===== src/rtl/pso_pkg.sv =====
// Shared definitions for the PSO phase sequencer: state codes, phase bit
// indices and small helpers mapping phase states to their start bits.
package pso_pkg;

  localparam int NUM_PHASES = 5;
  localparam int PH_INIT    = 0;
  localparam int PH_FIT     = 1;
  localparam int PH_UPD     = 2;
  localparam int PH_PB      = 3;
  localparam int PH_GB      = 4;

  localparam logic [3:0] ST_IDLE  = 4'd0;
  localparam logic [3:0] ST_INIT  = 4'd1;
  localparam logic [3:0] ST_FIT   = 4'd2;
  localparam logic [3:0] ST_UPD   = 4'd3;
  localparam logic [3:0] ST_PB    = 4'd4;
  localparam logic [3:0] ST_GB    = 4'd5;
  localparam logic [3:0] ST_CHK   = 4'd6;
  localparam logic [3:0] ST_CONV  = 4'd7;
  localparam logic [3:0] ST_FAULT = 4'd8;

  typedef enum logic [3:0] {
    S_IDLE  = ST_IDLE,
    S_INIT  = ST_INIT,
    S_FIT   = ST_FIT,
    S_UPD   = ST_UPD,
    S_PB    = ST_PB,
    S_GB    = ST_GB,
    S_CHK   = ST_CHK,
    S_CONV  = ST_CONV,
    S_FAULT = ST_FAULT
  } pso_state_e;

  // One-hot start/done bit owned by a phase state; zero for non-phase states.
  function automatic logic [NUM_PHASES-1:0] phase_mask(input pso_state_e st);
    logic [NUM_PHASES-1:0] m;
    case (st)
      S_INIT:  m = 5'b00001;
      S_FIT:   m = 5'b00010;
      S_UPD:   m = 5'b00100;
      S_PB:    m = 5'b01000;
      S_GB:    m = 5'b10000;
      default: m = 5'b00000;
    endcase
    return m;
  endfunction

  function automatic pso_state_e phase_succ(input pso_state_e st);
    pso_state_e n;
    case (st)
      S_INIT:  n = S_FIT;
      S_FIT:   n = S_UPD;
      S_UPD:   n = S_PB;
      S_PB:    n = S_GB;
      S_GB:    n = S_CHK;
      default: n = S_IDLE;
    endcase
    return n;
  endfunction

endpackage


===== src/rtl/pso_phase_timer.sv =====
// Per-phase watchdog: cleared on phase entry, counts while a phase runs and
// flags the last permitted cycle.
module pso_phase_timer #(
  parameter int TMO_CYCLES = 65535
) (
  input  logic clk,
  input  logic reset,
  input  logic clear,
  input  logic run,
  output logic expire
);

  localparam int CW = $clog2(TMO_CYCLES + 1);
  localparam int LAST_I = TMO_CYCLES - 1;
  localparam logic [CW-1:0] LAST = LAST_I[CW-1:0];

  logic [CW-1:0] count_r;

  // Cycle counter, saturating at the expiry value.
  always_ff @(posedge clk) begin
    if (reset || clear) begin
      count_r <= '0;
    end else if (run && (count_r != LAST)) begin
      count_r <= count_r + CW'(1'b1);
    end else begin
      count_r <= count_r;
    end
  end

  // Expiry means the count would reach TMO_CYCLES at the end of this cycle.
  assign expire = run && (count_r == LAST);

endmodule


===== src/rtl/pso_sequencer.sv =====
// Top-level phase sequencer of the PSO MPPT controller: walks the five engines,
// counts iterations, detects gbest stall and optionally re-tracks power.
module pso_sequencer
  import pso_pkg::*;
#(
  parameter int FW            = 16,
  parameter int IW            = 6,
  parameter int MAX_ITER      = 60,
  parameter int STALL_ITERS   = 4,
  parameter int EPS           = 8,
  parameter int TMO_CYCLES    = 65535,
  parameter int TRACK_EN      = 1,
  parameter int RESTART_DELTA = 256
) (
  input  logic                  clk,
  input  logic                  reset,
  input  logic                  ena,
  input  logic [NUM_PHASES-1:0] phase_done,
  input  logic [FW-1:0]         gbest_fit,
  input  logic [FW-1:0]         meas_power,
  input  logic                  meas_valid,
  output logic [NUM_PHASES-1:0] phase_start,
  output logic                  busy,
  output logic                  converged,
  output logic                  timeout_err,
  output logic [IW-1:0]         iter_cnt,
  output logic [3:0]            state_o
);

  localparam logic [FW:0]   EPS_W     = EPS[FW:0];
  localparam logic [FW:0]   DELTA_W   = RESTART_DELTA[FW:0];
  localparam logic [IW-1:0] MAX_W     = MAX_ITER[IW-1:0];
  localparam logic [IW-1:0] STALL_W   = STALL_ITERS[IW-1:0];
  localparam logic [IW-1:0] STALL_SAT = {IW{1'b1}};

  pso_state_e            state_r, state_nxt_s;
  logic [NUM_PHASES-1:0] start_r, mask_s;
  logic                  busy_r, converged_r, timeout_r;
  logic [IW-1:0]         iter_r, iter_nxt_s, chk_iter_s;
  logic [IW-1:0]         stall_r, stall_nxt_s, chk_stall_s;
  logic [FW-1:0]         prev_r, prev_nxt_s, hold_r, hold_nxt_s;
  logic [FW:0]           gdiff_s, mdiff_s;
  logic                  first_s, done_ok_s, expire_s;

  assign mask_s    = phase_mask(state_r);
  assign first_s   = |start_r;
  assign done_ok_s = (|(phase_done & mask_s)) && !first_s;

  pso_phase_timer #(.TMO_CYCLES(TMO_CYCLES)) u_timer (
    .clk    (clk),
    .reset  (reset),
    .clear  (state_nxt_s != state_r),
    .run    (|mask_s),
    .expire (expire_s)
  );

  // Next-state and run-bookkeeping decisions.
  always_comb begin
    state_nxt_s = state_r;
    iter_nxt_s  = iter_r;
    stall_nxt_s = stall_r;
    prev_nxt_s  = prev_r;
    hold_nxt_s  = hold_r;

    if (gbest_fit >= prev_r) begin
      gdiff_s = {1'b0, gbest_fit} - {1'b0, prev_r};
    end else begin
      gdiff_s = {1'b0, prev_r} - {1'b0, gbest_fit};
    end
    if (meas_power >= hold_r) begin
      mdiff_s = {1'b0, meas_power} - {1'b0, hold_r};
    end else begin
      mdiff_s = {1'b0, hold_r} - {1'b0, meas_power};
    end

    chk_iter_s = iter_r + IW'(1'b1);
    // The first iteration of a run has no meaningful previous gbest.
    if ((gdiff_s <= EPS_W) && (iter_r != {IW{1'b0}})) begin
      if (stall_r != STALL_SAT) begin
        chk_stall_s = stall_r + IW'(1'b1);
      end else begin
        chk_stall_s = stall_r;
      end
    end else begin
      chk_stall_s = {IW{1'b0}};
    end

    if (state_r == S_FAULT) begin
      state_nxt_s = S_FAULT;
    end else if (!ena) begin
      state_nxt_s = S_IDLE;
      iter_nxt_s  = {IW{1'b0}};
      stall_nxt_s = {IW{1'b0}};
      prev_nxt_s  = {FW{1'b0}};
    end else begin
      case (state_r)
        S_IDLE: state_nxt_s = S_INIT;
        S_INIT, S_FIT, S_UPD, S_PB, S_GB: begin
          if (done_ok_s) begin
            state_nxt_s = phase_succ(state_r);
          end else if (expire_s) begin
            state_nxt_s = S_FAULT;
          end else begin
            state_nxt_s = state_r;
          end
        end
        S_CHK: begin
          iter_nxt_s  = chk_iter_s;
          stall_nxt_s = chk_stall_s;
          prev_nxt_s  = gbest_fit;
          if ((chk_iter_s == MAX_W) ||
              ((STALL_ITERS != 0) && (chk_stall_s == STALL_W))) begin
            state_nxt_s = S_CONV;
            hold_nxt_s  = gbest_fit;
          end else begin
            state_nxt_s = S_FIT;
          end
        end
        S_CONV: begin
          if ((TRACK_EN != 0) && meas_valid && (mdiff_s > DELTA_W)) begin
            state_nxt_s = S_INIT;
            iter_nxt_s  = {IW{1'b0}};
            stall_nxt_s = {IW{1'b0}};
            prev_nxt_s  = {FW{1'b0}};
          end else begin
            state_nxt_s = S_CONV;
          end
        end
        default: state_nxt_s = S_IDLE;
      endcase
    end
  end

  // State, registered outputs and run bookkeeping.
  always_ff @(posedge clk) begin
    if (reset) begin
      state_r     <= S_IDLE;
      start_r     <= 5'b00000;
      busy_r      <= 1'b0;
      converged_r <= 1'b0;
      timeout_r   <= 1'b0;
      iter_r      <= {IW{1'b0}};
      stall_r     <= {IW{1'b0}};
      prev_r      <= {FW{1'b0}};
      hold_r      <= {FW{1'b0}};
    end else begin
      state_r     <= state_nxt_s;
      start_r     <= (state_nxt_s != state_r) ? phase_mask(state_nxt_s) : 5'b00000;
      busy_r      <= !(state_nxt_s inside {S_IDLE, S_CONV, S_FAULT});
      converged_r <= (state_nxt_s == S_CONV);
      timeout_r   <= timeout_r | (state_nxt_s == S_FAULT);
      iter_r      <= iter_nxt_s;
      stall_r     <= stall_nxt_s;
      prev_r      <= prev_nxt_s;
      hold_r      <= hold_nxt_s;
    end
  end

  assign phase_start = start_r;
  assign busy        = busy_r;
  assign converged   = converged_r;
  assign timeout_err = timeout_r;
  assign iter_cnt    = iter_r;
  assign state_o     = state_r;

endmodule


===== config.mk =====
export PLATFORM = ihp-sg13g2
export DESIGN_NAME = pso_sequencer
export DESIGN_NICKNAME = d
export VERILOG_FILES = /design/src/rtl/pso_pkg.sv /design/src/rtl/pso_phase_timer.sv /design/src/rtl/pso_sequencer.sv
export SDC_FILE = /design/constraint.sdc
export NUM_CORES = 1
export LEC_CHECK = 0
export BUFFER_PORTS_ARGS = -buffer_cell sg13g2_buf_4
export CAP_MARGIN = 20
export CORE_UTILIZATION = 60
export CTS_BUF_LIST = sg13g2_buf_8
export CTS_CLUSTER_DIAMETER = 150
export CTS_CLUSTER_SIZE = 7
export DETAILED_ROUTE_END_ITERATION = 10
export PLACE_DENSITY = 0.8
export SYNTH_ARGS = -nofsm -noshare
export SYNTH_HDL_FRONTEND = slang
export SYNTH_HIERARCHICAL = 1
export SYNTH_SLANG_ARGS = --single-unit

===== constraint.sdc =====
create_clock -name clk -period 3.2 [get_ports clk]
set_input_delay 0.32 -clock clk [delete_from_list [all_inputs] [get_ports clk]]
set_output_delay 0.32 -clock clk [all_outputs]
set_load 0.1 [all_outputs]

===== ihp-sg13g2_excerpts/config.mk =====
# Excerpt of ihp-sg13g2/config.mk
# A value set with ?= is a default, which the design's own settings replace.
export DONT_USE_CELLS += \
sg13g2_lgcp_1 \
sg13g2_sighold \
sg13g2_slgcp_1 \
sg13g2_dfrbp_2
export IO_PLACER_V ?= Metal2
export IO_PLACER_H ?= Metal3
export MIN_ROUTING_LAYER    ?= Metal2
export MAX_ROUTING_LAYER    ?= Metal5

===== ihp-sg13g2_excerpts/tech.lef =====
# Excerpt of ihp-sg13g2/lef/sg13g2_tech.lef
LAYER Metal2
  TYPE ROUTING ;
  DIRECTION VERTICAL ;
  PITCH 0.48 ;
  WIDTH 0.20 ;
END Metal2
LAYER Metal3
  TYPE ROUTING ;
  DIRECTION HORIZONTAL ;
  PITCH 0.42 ;
  WIDTH 0.20 ;
END Metal3
LAYER Metal4
  TYPE ROUTING ;
  DIRECTION VERTICAL ;
  PITCH 0.48 ;
  WIDTH 0.20 ;
END Metal4
LAYER Metal5
  TYPE ROUTING ;
  DIRECTION HORIZONTAL ;
  PITCH 0.42 ;
  WIDTH 0.20 ;
END Metal5
# Excerpt of ihp-sg13g2/lef/sg13g2_stdcell.lef
SITE CoreSite
  CLASS CORE ;
  SIZE 0.48 BY 3.78 ;
END CoreSite

===== ihp-sg13g2_excerpts/setRC.tcl =====
# Excerpt of ihp-sg13g2/setRC.tcl
# kohm/um and pF/um, for estimates until the routed wires are extracted.
set_layer_rc -layer Metal2 -resistance 2.53519E-03 -capacitance 1.69121E-04
set_layer_rc -layer Metal3 -resistance 1.54329E-03 -capacitance 1.82832E-04
set_layer_rc -layer Metal4 -resistance 6.31424E-04 -capacitance 1.66454E-04
set_layer_rc -layer Metal5 -resistance 6.84051E-04 -capacitance 8.57431E-05
set_wire_rc -signal -resistance 2.07259E-03 -capacitance 1.73072E-04
set_wire_rc -clock -resistance 2.48603E-03 -capacitance 1.44812E-04

===== ihp-sg13g2_excerpts/cells.lib =====
/* Excerpt of the cell library that the flow read, with its values unchanged. It holds, for a
   selection of cell families, the type with the most total area after synthesis (run 1). It also
   covers part of the worst setup path after synthesis (run 1). Some of that path's arcs have their
   delay table, with only the index points near the path's slews and loads. Of an arc's conditions,
   only those that set its delay on the path are kept. Everything else is left out. */
/* ihp-sg13g2/lib/sg13g2_stdcell_typ_1p20V_25C.lib */
library (sg13g2_stdcell_typ_1p20V_25C) {
  delay_model : table_lookup;
  capacitive_load_unit (1,pf);
  leakage_power_unit : "1pW";
  time_unit : "1ns";
  voltage_unit : "1V";
  nom_temperature : 25;
  nom_voltage : 1.2;
  operating_conditions (sg13g2_stdcell_typ_1p20V_25C) {
    process : 1;
    temperature : 25;
    voltage : 1.2;
  }
  lu_table_template (TIMING_DELAY_7x7ds1) {
    variable_1 : input_net_transition;
    variable_2 : total_output_net_capacitance;
  }
  cell (sg13g2_a21oi_1) {
    area : 9.072;
    cell_leakage_power : 114.477;
    pin (Y) {
      direction : "output";
      function : "!((A1*A2)+B1)";
      max_capacitance : 0.3;
    }
    pin (A1) {
      direction : "input";
      capacitance : 0.00301392;
    }
    pin (A2) {
      direction : "input";
      capacitance : 0.00304949;
    }
    pin (B1) {
      direction : "input";
      capacitance : 0.00287829;
    }
  }
  cell (sg13g2_a22oi_1) {
    area : 10.8486;
    pin (Y) {
      direction : "output";
      function : "!((A1*A2)+(B1*B2))";
      max_capacitance : 0.3;
      timing () {
        related_pin : "B1";
        timing_sense : negative_unate;
        timing_type : combinational;
        when : "(A1 * !A2)";
        cell_rise (TIMING_DELAY_7x7ds1) {
          index_1 ("0.0186, 0.0966");
          index_2 ("0.001, 0.0234");
          values ( \
            "0.0570122, 0.189285", \
            "0.0875936, 0.225227" \
          );
        }
      }
    }
    pin (A1) {
      direction : "input";
      capacitance : 0.00310361;
    }
    pin (A2) {
      direction : "input";
      capacitance : 0.00309569;
    }
    pin (B1) {
      direction : "input";
      capacitance : 0.00303787;
    }
    pin (B2) {
      direction : "input";
      capacitance : 0.00301539;
    }
  }
  cell (sg13g2_dfrbpq_1) {
    area : 48.9888;
    cell_leakage_power : 510.516;
    pin (Q) {
      direction : "output";
      function : "IQ";
      max_capacitance : 0.3;
      timing () {
        related_pin : "CLK";
        timing_sense : non_unate;
        timing_type : rising_edge;
        cell_rise (TIMING_DELAY_7x7ds1) {
          index_1 ("0.0186, 0.0966");
          index_2 ("0.039, 0.0648, 0.108");
          values ( \
            "0.264872, 0.336742, 0.456284", \
            "0.303134, 0.374646, 0.494267" \
          );
        }
      }
    }
    pin (CLK) {
      direction : "input";
      capacitance : 0.00276968;
    }
    pin (D) {
      direction : "input";
      capacitance : 0.00141962;
    }
    pin (RESET_B) {
      direction : "input";
      capacitance : 0.00508666;
    }
    ff (IQ,IQN) {
      clear : "RESET_B'";
      clocked_on : "CLK";
      next_state : "D";
    }
  }
  cell (sg13g2_mux2_1) {
    area : 18.144;
    pin (X) {
      direction : "output";
      function : "(!S*A0)+(S*A1)";
      max_capacitance : 0.3;
      timing () {
        related_pin : "S";
        timing_sense : negative_unate;
        timing_type : combinational;
        when : "(A0 * !A1)";
        cell_fall (TIMING_DELAY_7x7ds1) {
          index_1 ("0.0186, 0.0966");
          index_2 ("0.001, 0.0234");
          values ( \
            "0.138607, 0.204684", \
            "0.171992, 0.237997" \
          );
        }
      }
    }
    pin (A0) {
      direction : "input";
      capacitance : 0.00278055;
    }
    pin (A1) {
      direction : "input";
      capacitance : 0.00288461;
    }
    pin (S) {
      direction : "input";
      capacitance : 0.00505031;
    }
  }
  cell (sg13g2_o21ai_1) {
    area : 9.072;
    cell_leakage_power : 126.64;
    pin (Y) {
      direction : "output";
      function : "!((A1+A2)*B1)";
      max_capacitance : 0.3;
      timing () {
        related_pin : "B1";
        timing_sense : negative_unate;
        timing_type : combinational;
        when : "(!A1 * A2)";
        cell_fall (TIMING_DELAY_7x7ds1) {
          index_1 ("0.0186, 0.0966, 0.174");
          index_2 ("0.001, 0.0234");
          values ( \
            "0.0305325, 0.125421", \
            "0.0513187, 0.164905", \
            "0.0623565, 0.198658" \
          );
        }
      }
    }
    pin (A1) {
      direction : "input";
      capacitance : 0.00337155;
    }
    pin (A2) {
      direction : "input";
      capacitance : 0.0033406;
    }
    pin (B1) {
      direction : "input";
      capacitance : 0.00320963;
    }
  }
}

# --- Use of the excerpt's cells after synthesis (run 1) ---
synth_cell_usage:
  columns: ["cell_type", "n", "total_area_um2"]
  rows:
  - ["dfrbpq_1", 72, 3527.2]
  - ["a21oi_1", 88, 798.3]
  - ["o21ai_1", 80, 725.8]
  - ["mux2_1", 18, 326.6]
  - ["a22oi_1", 11, 119.3]
  - ["types not in the excerpt (35)", 694, 7105.2]
  - ["total", 963, 12602.4]

# --- Worst setup path after synthesis (run 1), arc by arc ---
# OpenSTA, ideal clock, no wires.
synth_launch:
  path_type: "register to register"
  launch_clock_arrival_ns: 0.0000
synth_arcs:
  columns: ["cell_type", "pins", "edge_in_out", "in_slew_ns", "fanout", "output_load_pF", "arc_delay_ns"]
  rows:
  - ["dfrbpq_1", "CLK -> Q", "rise -> rise", 0.0000, 2, 0.1023, 0.4314]
  - ["buf_1", "A -> X", "rise -> rise", 0.4194, 5, 0.0180, 0.1986]
  - ["mux2_1", "S -> X", "rise -> fall", 0.0887, 1, 0.0027, 0.1737]
  - ["mux2_1", "A0 -> X", "fall -> fall", 0.0340, 1, 0.0029, 0.1098]
  - ["a22oi_1", "B1 -> Y", "fall -> rise", 0.0351, 4, 0.0130, 0.1347]
  - ["nor2_1", "A -> Y", "rise -> fall", 0.1478, 5, 0.0140, 0.1109]
  - ["or2_1", "B -> X", "fall -> fall", 0.0776, 2, 0.0061, 0.1251]
  - ["a221oi_1", "B1 -> Y", "fall -> rise", 0.0379, 1, 0.0023, 0.1136]
  - ["buf_1", "A -> X", "rise -> rise", 0.0989, 6, 0.0187, 0.1360]
  - ["mux2_1", "S -> X", "rise -> fall", 0.0862, 1, 0.0030, 0.1736]
  - ["nor3_1", "A -> Y", "fall -> rise", 0.0372, 4, 0.0119, 0.1797]
  - ["and2_1", "B -> X", "rise -> rise", 0.1872, 1, 0.0033, 0.1327]
  - ["o21ai_1", "B1 -> Y", "rise -> fall", 0.0318, 1, 0.0032, 0.0435]
  - ["o21ai_1", "A2 -> Y", "fall -> rise", 0.0435, 4, 0.0119, 0.1456]
  - ["nand2_1", "A -> Y", "rise -> fall", 0.1564, 1, 0.0022, 0.0701]
  - ["or2_1", "B -> X", "fall -> fall", 0.0503, 1, 0.0022, 0.1026]
  - ["buf_1", "A -> X", "fall -> fall", 0.0264, 8, 0.0230, 0.1103]
  - ["buf_1", "A -> X", "fall -> fall", 0.0787, 10, 0.0307, 0.1506]
  - ["nor2_1", "A -> Y", "fall -> rise", 0.1019, 1, 0.0014, 0.0690]
synth_path_end:
  arrival_time_ns: 2.7116
  t_required_ns: 3.0768
  path_slack_ns: 0.3652

==> results of run 1 <==
-- worst max-delay path: stages (launching register included) --
cell	delay [ns]
dfrbpq_1	0.26
nor2b_1	0.10
a221oi_1	0.21
o21ai_1	0.12
a221oi_1	0.22
buf_1	0.16
nand2b_1	0.12
buf_1	0.16
nor3_1	0.14
a22oi_1	0.10
xor2_1	0.13
and4_1	0.18
a21oi_2	0.17
nand4_1	0.29
nand2_1	0.09
or2_1	0.14
buf_1	0.17
nor2_1	0.07
-- synthesized netlist by cell type (all sizes together), types with 28 or more instances --
master  instances
nand2          60
buf            74
nand3          47
dfrbpq         72
a21oi          92
nor2b          47
nor2           70
nor4           28
xnor2          29
a221oi         29
o21ai          80
nand2b         55
nand4          41
inv            53
-- metrics by stage --
| stage | cell area (um^2) | setup slack (ns) | hold slack (ns) | total power [W] |
|---|---|---|---|---|
| after floorplan | 13100 | 0.365 | 0.291 | 0.00139 |
| after global placement | 13400 | 0.213 | 0.291 | 0.00145 |
| after detailed placement | 13400 | 0.167 | 0.286 | 0.00145 |
| after CTS | 13900 | 0.316 | 0.275 | 0.00211 |
| after global routing | 13900 | 0.00571 | 0.275 | 0.00218 |
| final | 13900 | 0.268 | 0.294 | 0.00210 |
-- placed cells by master, fill, tap and decap left out, types with 25 or more instances in the layout --
master and instances:
a21oi_1 88, o21ai_1 80, dfrbpq_1 72, tiehi 72
nor2_1 69, inv_1 61, nand2_1 59, buf_4 59
nand2b_1 55, buf_1 53, nand3_1 47, nor2b_1 43
nand4_1 41, a221oi_1 29, xnor2_1 29, and2_1 27
nand3b_1 27, nor3_1 25
-- registers in the layout (all words and copies together), names as in the netlist --
name	flops
busy	1
converged	1
hold_r	16
iter_cnt	6
phase_start	5
prev_r	16
stall_r	6
state_o	4
timeout_err	1
u_timer/count_r	16
-- cells by family after synthesis --
kind of cell | count (synthesis) | share of synthesized area [%]
flip-flops | 72 | 28.0
other | 2 | 0.115
AND/OR/NAND/NOR | 464 | 35.3
XOR/XNOR | 44 | 5.07
AO/OA/AOI/OAI | 236 | 19.3
buffers and inverters | 127 | 9.66
multiplexers | 18 | 2.59
-- path summary, 6_finish.rpt --
check / slack, ns / start / endpoint
hold / removal: 0.29 / gbest_fit[15] / prev_r[15]$_SDFFE_PP0P_
setup / recovery: 0.27 / prev_r[9]$_SDFFE_PP0P_ / u_timer/count_r[4]$_SDFFE_PP0P_
setup reg to reg: 0.27 / prev_r[9]$_SDFFE_PP0P_ / u_timer/count_r[4]$_SDFFE_PP0P_
hold reg to reg: 0.30 / timeout_err$_SDFF_PP0_ / timeout_err$_SDFF_PP0_
-- power breakdown --
group	switching, W	total (W)	internal [W]
logic	0.000135	0.000222	0.0000873
registers	0.00000204	0.00122	0.00122
clock network	0.000265	0.000659	0.000394
total	0.000403	0.00210	0.00170
-- routing by layer --
metal	wire (um)	track usage (%)
Metal5	12	0
Metal2	13300	27.4
Metal3	10800	16.4
Metal4	1110	0.182
-- area by class of cell --
cell class | count | area [um^2]
Multi-Input combinational cell | 762 | 7840
Fill cell | 1110 | 6330
Sequential cell | 72 | 3530
Timing Repair Buffer | 113 | 1250
Tie cell | 72 | 523
Clock buffer | 17 | 401
Inverter | 53 | 288
Clock inverter | 8 | 43.5
==> key figures, run 1 <==
Run status
  – Outcome: finished with violations
  – Failing checks: max-fanout violations

Synth
  – Synth Instances: just under 1000
  – Syn avg cell area: roughly 13 um^2
  – Area share of the largest cell type after synthesis: 28.0%
  – Post-synth top area cell: dfrbpq_1
  – Post-synthesis sequential area ratio: 28.0%
  – Synth Register Bits: between 70 and 80
  – Synthesized area: around 0.013 mm^2
  – Synth area leaders: dfrbpq_1 28%, a21oi_1 6.3%, o21ai_1 5.8%
  – Unique masters post-synth: 40
  – Top FF cell, synth: dfrbpq_1
  – YS warnings: 4

Global routing
  – All-Layer GR Usage: a little over a tenth
  – First-pass GRT wire length: roughly 41000 um
  – Vias in the first global route: roughly 7000
  – Largest net degree at the start of global routing: 17
  – Global route overflow: 0
  – Initial antenna violation count: 0

Drt
  – Final wirelength: 25300 um
  – Drt wl/cell: between 20 and 25 um
  – TritonRoute pass-1 iters: 4
  – # DRC: 0
  – Post-DRT Antenna Nets: 0
  – Routed vias: 7000
  – DR vias/cell: roughly 6.4
  – DR iter-0 viols: 430

Critical path
  – CP max FO: 8
  – Crit path DAT: about 3.0 ns
  – Cell count of the worst reg-to-reg path: 17
  – Startpoint Class: flip-flop
  – CP Capture Type: flip-flop
  – Crit path kind: reg -> reg
  – Critical Path RT: ~3.3 ns

Finish
  – Final Non-Filler Cells: approximately 1100
  – Layout area overhead: 10.1%
  – N_diodes: 0
  – # nets final: approximately 1100
  – Final core utilization: 68.7%
  – Layout cell share with drive strength beyond 1: 9.30%

Clock tree
  – Clk Latency, worst-skew pair: approximately 0.23 ns
  – Setup bufs post-CTS: 0
  – Hold Buf Count CTS: 0
  – Clk sinks: 72
  – Reg clk slew, reported paths: about 0.03 ns
  – H-tree depth: 4
  – CTS root buffer: buf_8
  – Inserted Clock Buffers: 17
  – CTS max path bufs: 2
  – CTS tree: done
  – CTS-repair resized insts: 0

Floorplan
  – Initial core utilization: slightly above 60%
  – Core Box Area: just over 0.02 mm^2
  – Die height: around 180 um
  – Row count: 37
  – Io pins: between 50 and 60
  – Die W: around 180 um
  – Taps Inserted: 0
  – Die area: between 0.03 and 0.04 mm^2

Placement
  – DP Wirelength: between 20000 and 25000 um
  – GPL Wtd Cong: slightly above 0.5
  – I/O Buffers: 58
  – Placed insts: around 1100

Power
  – Pleak: roughly 440 nW
  – Pwr dens: between 150 and 200 mW/mm^2
  – Max VDD drop: between 0.01 and 0.015 V

STA
  – Final period utilization: about nine tenths
  – Crit path time final: about 3 ns
  – Peak Freq: about 340 MHz
  – Fin Clk Skew: between 0.007 and 0.008 ns
  – Pins over their fanout limit: 1
  – Endpoints failing setup: 0
  – TNS Setup: 0 ns
  – Max-slew headroom: ~86%
  – Actual slew at the worst max-slew pin: 0.357 ns
  – Hold Vio Cnt, Final: 0
  – Fin. max-slew vios: 0
  – Unrepaired setup endpoints after global routing: false

Min path
  – Worst min path class: in -> reg
  – Worst Hold Depth: 3

Job
  – Max-capacitance violation count: 0
No activity file was read; power rests on OpenSTA's default activity.
==> inputs of run 2 (changes only) <==
CELL_PAD_IN_SITES_DETAIL_PLACEMENT = 0   (was not set)
CELL_PAD_IN_SITES_GLOBAL_PLACEMENT = 1   (was not set)
CORE_UTILIZATION = 49   (was 60)
PLACE_DENSITY = not set   (was 0.8)
PLACE_DENSITY_LB_ADDON = 0.12   (was not set)
==> run 2 against run 1 <==
- critical path type unchanged
- clock power shrank 2%
- highest routed layer is now Metal4
- combinational power is essentially flat
- first-iteration DRC count down 4.7%
- the flow still finishes with violations (max-fanout violations)
- power is 0.46% lower
==> key figures, run 2 (synthesis results as in run 1) <==
Run status
  – Outcome: finished with violations
  – Failing checks: max-fanout violations

STA
  – Final period utilization: between 80% and 90%
  – Hold Vio Cnt, Final: 0
  – Fin Clk Skew: between 0.006 and 0.007 ns
  – Min Hold Slack: 0.255 ns
  – Actual slew at the worst max-slew pin: between 0.4 and 0.5 ns
  – Unrepaired setup endpoints after global routing: false
  – Crit path time final: approximately 2.8 ns
  – Fin. max-slew vios: 0
  – Peak Freq: between 300 and 400 MHz
  – Max-slew headroom: between 80% and 90%
  – Pins over their fanout limit: 1
  – TNS Setup: 0 ns
  – Endpoints failing setup: 0

Global routing
  – First-pass GRT wire length: around 42000 um
  – Initial antenna violation count: 0
  – Largest net degree at the start of global routing: 17
  – All-Layer GR Usage: 9.21%
  – Vias in the first global route: ~6900
  – Global route overflow: 0

Placement
  – GPL Wtd Cong: ~0.48
  – I/O Buffers: between 50 and 60
  – DP Wirelength: 21400 um

Clock tree
  – Clk sinks: 72
  – Hold Buf Count CTS: 0
  – Reg clk slew, reported paths: about 0.03 ns
  – Setup bufs post-CTS: 0
  – Clk Latency, worst-skew pair: about 0.23 ns
  – CTS tree: done
  – Inserted Clock Buffers: 17
  – H-tree depth: 4
  – CTS root buffer: buf_8
  – CTS max path bufs: 2
  – CTS-repair resized insts: 0

Drt
  – Wire length on Metal2: around 14000 um
  – Post-DRT Antenna Nets: 0
  – DR vias/cell: roughly 6.3
  – # DRC: 0
  – TritonRoute pass-1 iters: 5
  – Drt wl/cell: ~24 um
  – Final wirelength: about 26000 um
  – DR iter-0 viols: 410
  – Routed vias: 6915
  – Metal3 WL: approximately 11000 um
  – DR WL Metal4: around 940 um

Floorplan
  – Row count: 42
  – Io pins: between 50 and 60
  – Die W: slightly below 200 um
  – Initial core utilization: 49.7%
  – Core Box Area: 0.0254 mm^2
  – Die area: 0.0382 mm^2
  – Die height: ~200 um
  – Taps Inserted: 0

Critical path
  – Crit path kind: reg -> reg
  – Crit-path slowest cell: and4_2
  – Worst path most repeated cell: buf_1
  – Critical path cell sequence: nand2b_1 > a221oi_1 > o21ai_1 > a221oi_1 > nand2b_1 > buf_1 > buf_1 > a21o_1 > a21o_1 > nor4_2 > and4_2 > a21oi_2 > buf_1 > buf_1 > o21ai_1 > a21oi_1
  – CP Capture Type: flip-flop
  – Crit path largest cell delay: around 0.25 ns
  – Crit-path leading delay family: compound AO/OA/AOI/OAI gates
  – Worst path bufs/invs: 4
  – Crit path DAT: 2.94 ns
  – Startpoint Class: flip-flop
  – Critical Path RT: about 3.3 ns
  – CP max FO: 8

Finish
  – Regs by FF count: hold_r x16, prev_r x16, u_timer/count_r x16
  – Commonest non-fill, non-tap cell in the layout: a21oi_1
  – Commonest non-fill, non-tap cells in the layout: 88 x a21oi_1, 80 x o21ai_1, 72 x dfrbpq_1, 72 x tiehi, 69 x nor2_1
  – Layout area overhead: 10.6%
  – Final core utilization: between 50% and 60%
  – # nets final: about 1100
  – N_diodes: 0
  – Layout cell share with drive strength beyond 1: roughly a tenth
  – Layout fillers: between 1500 and 2000

Job
  – Max-capacitance violation count: 0

Power
  – Net Sw Frac: 18.7%
  – Max VDD drop: 0.00317 V
  – Gate power share: 10.7%
  – Pwr dens: 150 mW/mm^2
  – Psw: slightly below 0.0004 W
  – Pleak: 759 nW
  – Clock share of power: roughly 31%
  – Pint: roughly 0.0017 W
  – Register share of total power: roughly three fifths

Min path
  – Worst min path class: in -> reg
==> run 2: metrics by stage <==
step           cell area [um^2]  std cells  total power (W)  setup WS, ns
2_1_floorplan             13100       1033          0.00139         0.365
3_3_place_gp              13500       1079          0.00146         0.229
3_5_place_dp              13500       1079          0.00146         0.204
4_1_cts                   13900       1104          0.00211         0.360
5_1_grt                   13900       1104          0.00218        0.0585
6_report                  13900       1104          0.00210         0.362
==> run 2: layer usage <==
| metal | up-vias | global-route usage (%) | share of wire, % |
|---|---|---|---|
| Metal3 | 149 | 14.5 | 44 |
| Metal4 | 0 | 0.127 | 3.6 |
| Metal5 | - | 0 | 0 |
| Metal1 | 3646 | - | - |
| Metal2 | 3120 | 23.1 | 53 |
==> run 2: final timing paths <==
kind                            from                endpoint  slack [ns]  cells past startpoint
max          prev_r[10]$_SDFFE_PP0P_  hold_r[2]$_SDFFE_PP0P_        0.36                     16
min                            reset  timeout_err$_SDFF_PP0_        0.26                      2
max reg2reg  prev_r[10]$_SDFFE_PP0P_  hold_r[2]$_SDFFE_PP0P_        0.36                     16
min reg2reg   timeout_err$_SDFF_PP0_  timeout_err$_SDFF_PP0_        0.29                      2
==> run 2: power by group through the flow <==
stage          logic, W  registers [W]  clock network (W)
2_1_floorplan  0.000151        0.00124                  0
5_1_grt        0.000248        0.00122           0.000705
6_report       0.000224        0.00122           0.000648
4_1_cts        0.000222        0.00122           0.000668
3_3_place_gp   0.000222        0.00123                  0
3_5_place_dp   0.000221        0.00123                  0
==> run 2: worst register-to-register path: stages, from the launching register on <==
cell and delay (ns):
dfrbpq_1 0.22, nand2b_1 0.15, a221oi_1 0.21, o21ai_1 0.12, a221oi_1 0.23, nand2b_1 0.18, buf_1 0.17, buf_1 0.13
a21o_1 0.14, a21o_1 0.13, nor4_2 0.14, and4_2 0.25, a21oi_2 0.08, buf_1 0.16, buf_1 0.19, o21ai_1 0.14
a21oi_1 0.08
==> run 2: final cells by class <==
type	instances	area (um^2)	area share [%]
multi-input cells	762	7840	56.3
flip-flops and latches	72	3530	25.3
repair buffers	120	1310	9.40
tie cells	72	523	3.75
clock buffers	17	401	2.88
inverters	53	288	2.07
clock inverters	8	43.5	0.312
==> inputs of run 3 (changes only) <==
CORE_UTILIZATION = 44   (was 49)
clock period = 2.3 ns   (was 3.2 ns; I/O delays follow)
==> run 3 against run 2 <==
- the run ends with max-fanout violations, negative setup slack unresolved
- routed wire length up 17%
- largest power group unchanged
- utilization is 5.0 points higher
- sequential share of layout area decreased by 4.3 points
- setup slack lost 0.58 ns
- die area up 9.3%
- via count grew 17%
- clock power increased by 44%
==> key figures, run 3 (synthesis results as in run 1) <==
Run status
  – Outcome: finished with violations
  – Failing checks: max-fanout violations, negative setup slack

Job
  – Max-capacitance violation count: 0

Finish
  – N_diodes: 0
  – Layout area overhead: 33.7%
  – Reg area: about 0.0035 mm^2
  – # nets final: around 1500
  – Layout fillers: 1672
  – Commonest non-fill, non-tap cell in the layout: buf_1
  – Commonest non-fill, non-tap cells in the layout: 322 x buf_1, 80 x o21ai_1, 78 x a21oi_1
  – Multi-input logic area: between 0.008 and 0.009 mm^2
  – Layout cell share with drive strength beyond 1: between 10 and 15%
  – Final Instance Area: approximately 0.017 mm^2
  – Regs by FF count: hold_r x16, prev_r x16, u_timer/count_r x16

Critical path
  – Crit path DAT: 2.62 ns
  – Crit-path leading delay family: simple AND/OR/NAND/NOR gates
  – Critical path cell sequence: nand2b_1 > and4_1 > or3_1 > buf_4 > a221oi_1 > or3_1 > a221oi_1 > or3_1 > and3_2 > and4_2 > buf_1 > buf_1 > a221oi_1 > buf_2 > buf_2 > nor2_2
  – CP Depth: 16
  – Cell count of the worst reg-to-reg path: 16
  – Worst path bufs/invs: 5
  – CP max FO: 4
  – Crit-path slowest cell: a221oi_1
  – Worst Setup SP: prev_r[2]$_SDFFE_PP0P_
  – CP Capture Type: flip-flop
  – Crit path kind: reg -> reg
  – Worst Setup EP: state_o[0]$_SDFF_PP0_
  – Reg-to-reg startpoint: prev_r[2]$_SDFFE_PP0P_
  – Startpoint Class: flip-flop
  – Crit path largest cell delay: approximately 0.29 ns
  – Critical Path RT: roughly 2.4 ns
  – Worst reg-to-reg setup slack: -0.22 ns
  – Reg2Reg Capture Point: state_o[0]$_SDFF_PP0_

STA
  – Pins over their fanout limit: 1
  – Actual slew at the worst max-slew pin: 0.288 ns
  – TNS Setup: -11.23 ns
  – Fin. max-slew vios: 0
  – Peak Freq: roughly 400 MHz
  – Crit path time final: 2.52 ns
  – Endpoints failing setup: 69
  – Worst setup margin: -0.219 ns
  – Final period utilization: 110%
  – Unrepaired setup endpoints after global routing: true
  – Max-slew headroom: ~89%
  – Hold Vio Cnt, Final: 0
  – Fin Clk Skew: 0.00695 ns

Drt
  – Routed vias: slightly above 8000
  – DR iter-0 viols: roughly 450
  – Drt wl/cell: about 21 um
  – Wire length on Metal2: between 15000 and 20000 um
  – # DRC: 0
  – DR vias/cell: 5.68
  – Final wirelength: 30400 um
  – TritonRoute pass-1 iters: 5
  – DR WL Metal4: slightly below 1000 um
  – Post-DRT Antenna Nets: 0
  – Top Metal Used: Metal5
  – Metal3 WL: 13000 um

Min path
  – Worst min path class: in -> reg
  – Hold path startpoint: reset

Clock tree
  – CTS max path bufs: 2
  – CTS tree: done
  – Inserted Clock Buffers: 17
  – Reg clk slew, reported paths: 0.03 ns
  – CTS root buffer: buf_8
  – Clk sinks: slightly above 70
  – Clk Latency, worst-skew pair: 0.23 ns
  – Hold Buf Count CTS: 0
  – H-tree depth: 4

Global routing
  – Largest net degree at the start of global routing: 17
  – Initial antenna violation count: 0
  – Global route overflow: 0
  – All-Layer GR Usage: 9.94%
  – Vias in the first global route: 8054
  – First-pass GRT wire length: a little under 50000 um

Floorplan
  – Initial core utilization: 44.8%
  – Row count: 44
  – Die area: ~0.042 mm^2
  – Core Box Area: approximately 0.028 mm^2
  – Io pins: a little under 60
  – Taps Inserted: 0
  – Die height: 204 um
  – Die W: 204 um

Placement
  – GPL Wtd Cong: ~0.49
  – DP Wirelength: about 25000 um
  – Post-place setup slack: -0.474 ns
  – I/O Buffers: between 50 and 60
  – Area after DPL: 0.0156 mm^2

Power
  – Pwr dens: 180 mW/mm^2
  – Power Total: between 0.003 and 0.004 W
  – Max VDD drop: roughly 0.0067 V
  – Pleak: 770 nW
[run 3: per-stage QoR]
stage / hold slack (ns) / instances / util [%]
after floorplan: 0.291 / 1033 / -
after global placement: 0.286 / 1358 / 55.6
after detailed placement: 0.310 / 1358 / 55.6
after CTS: 0.139 / 1420 / 59.2
after global routing: 0.133 / 1427 / 60.0
final: 0.165 / 1427 / 60.0
[run 3: final cells by class]
type | count | share of cell area (%)
clock buffer | 17 | 2.38
timing repair buffer | 437 | 23.6
multi-input combinational | 762 | 47.7
sequential | 72 | 21.1
tie | 72 | 3.10
clock inverter | 14 | 0.452
inverter | 53 | 1.72
[run 3: per-layer routing]
metal   up-vias  track usage (%)
Metal5        -                0
Metal4        3                0
Metal3      172             15.1
Metal2     3617             25.8
Metal1     4310                -
[run 3: worst min path at each step]
stage	end	slack (ns)	depth (start not counted)
floorplan	prev_r[1]$_SDFFE_PP0P_	0.29	2
global placement	timeout_err$_SDFF_PP0_	0.29	2
detailed placement	timeout_err$_SDFF_PP0_	0.31	2
CTS	state_o[3]$_SDFF_PP0_	0.14	2
global route	state_o[3]$_SDFF_PP0_	0.13	2
finish	state_o[3]$_SDFF_PP0_	0.17	2
[run 3: what timing repair did]
action | CTS | global route
hold endpoints to repair | 0 | 0
resized for setup | 53 | 39
endpoints found under the setup margin | 70 | 70
setup buffers | 33 | 15
pin swaps | 53 | 60
[run 3: worst register-to-register path: stages, from the launching register on]
cell,delay [ns]
dfrbpq_1,0.20
nand2b_1,0.11
and4_1,0.19
or3_1,0.12
buf_4,0.11
a221oi_1,0.06
or3_1,0.24
a221oi_1,0.29
or3_1,0.17
and3_2,0.15
and4_2,0.20
buf_1,0.09
buf_1,0.07
a221oi_1,0.12
buf_2,0.14
buf_2,0.08
nor2_2,0.06
[run 3: power by group]
part           total [W]  switching, W  internal, W
Combinational   0.000390      0.000217     0.000172
Sequential       0.00170    0.00000264      0.00170
Clock           0.000933      0.000377     0.000556
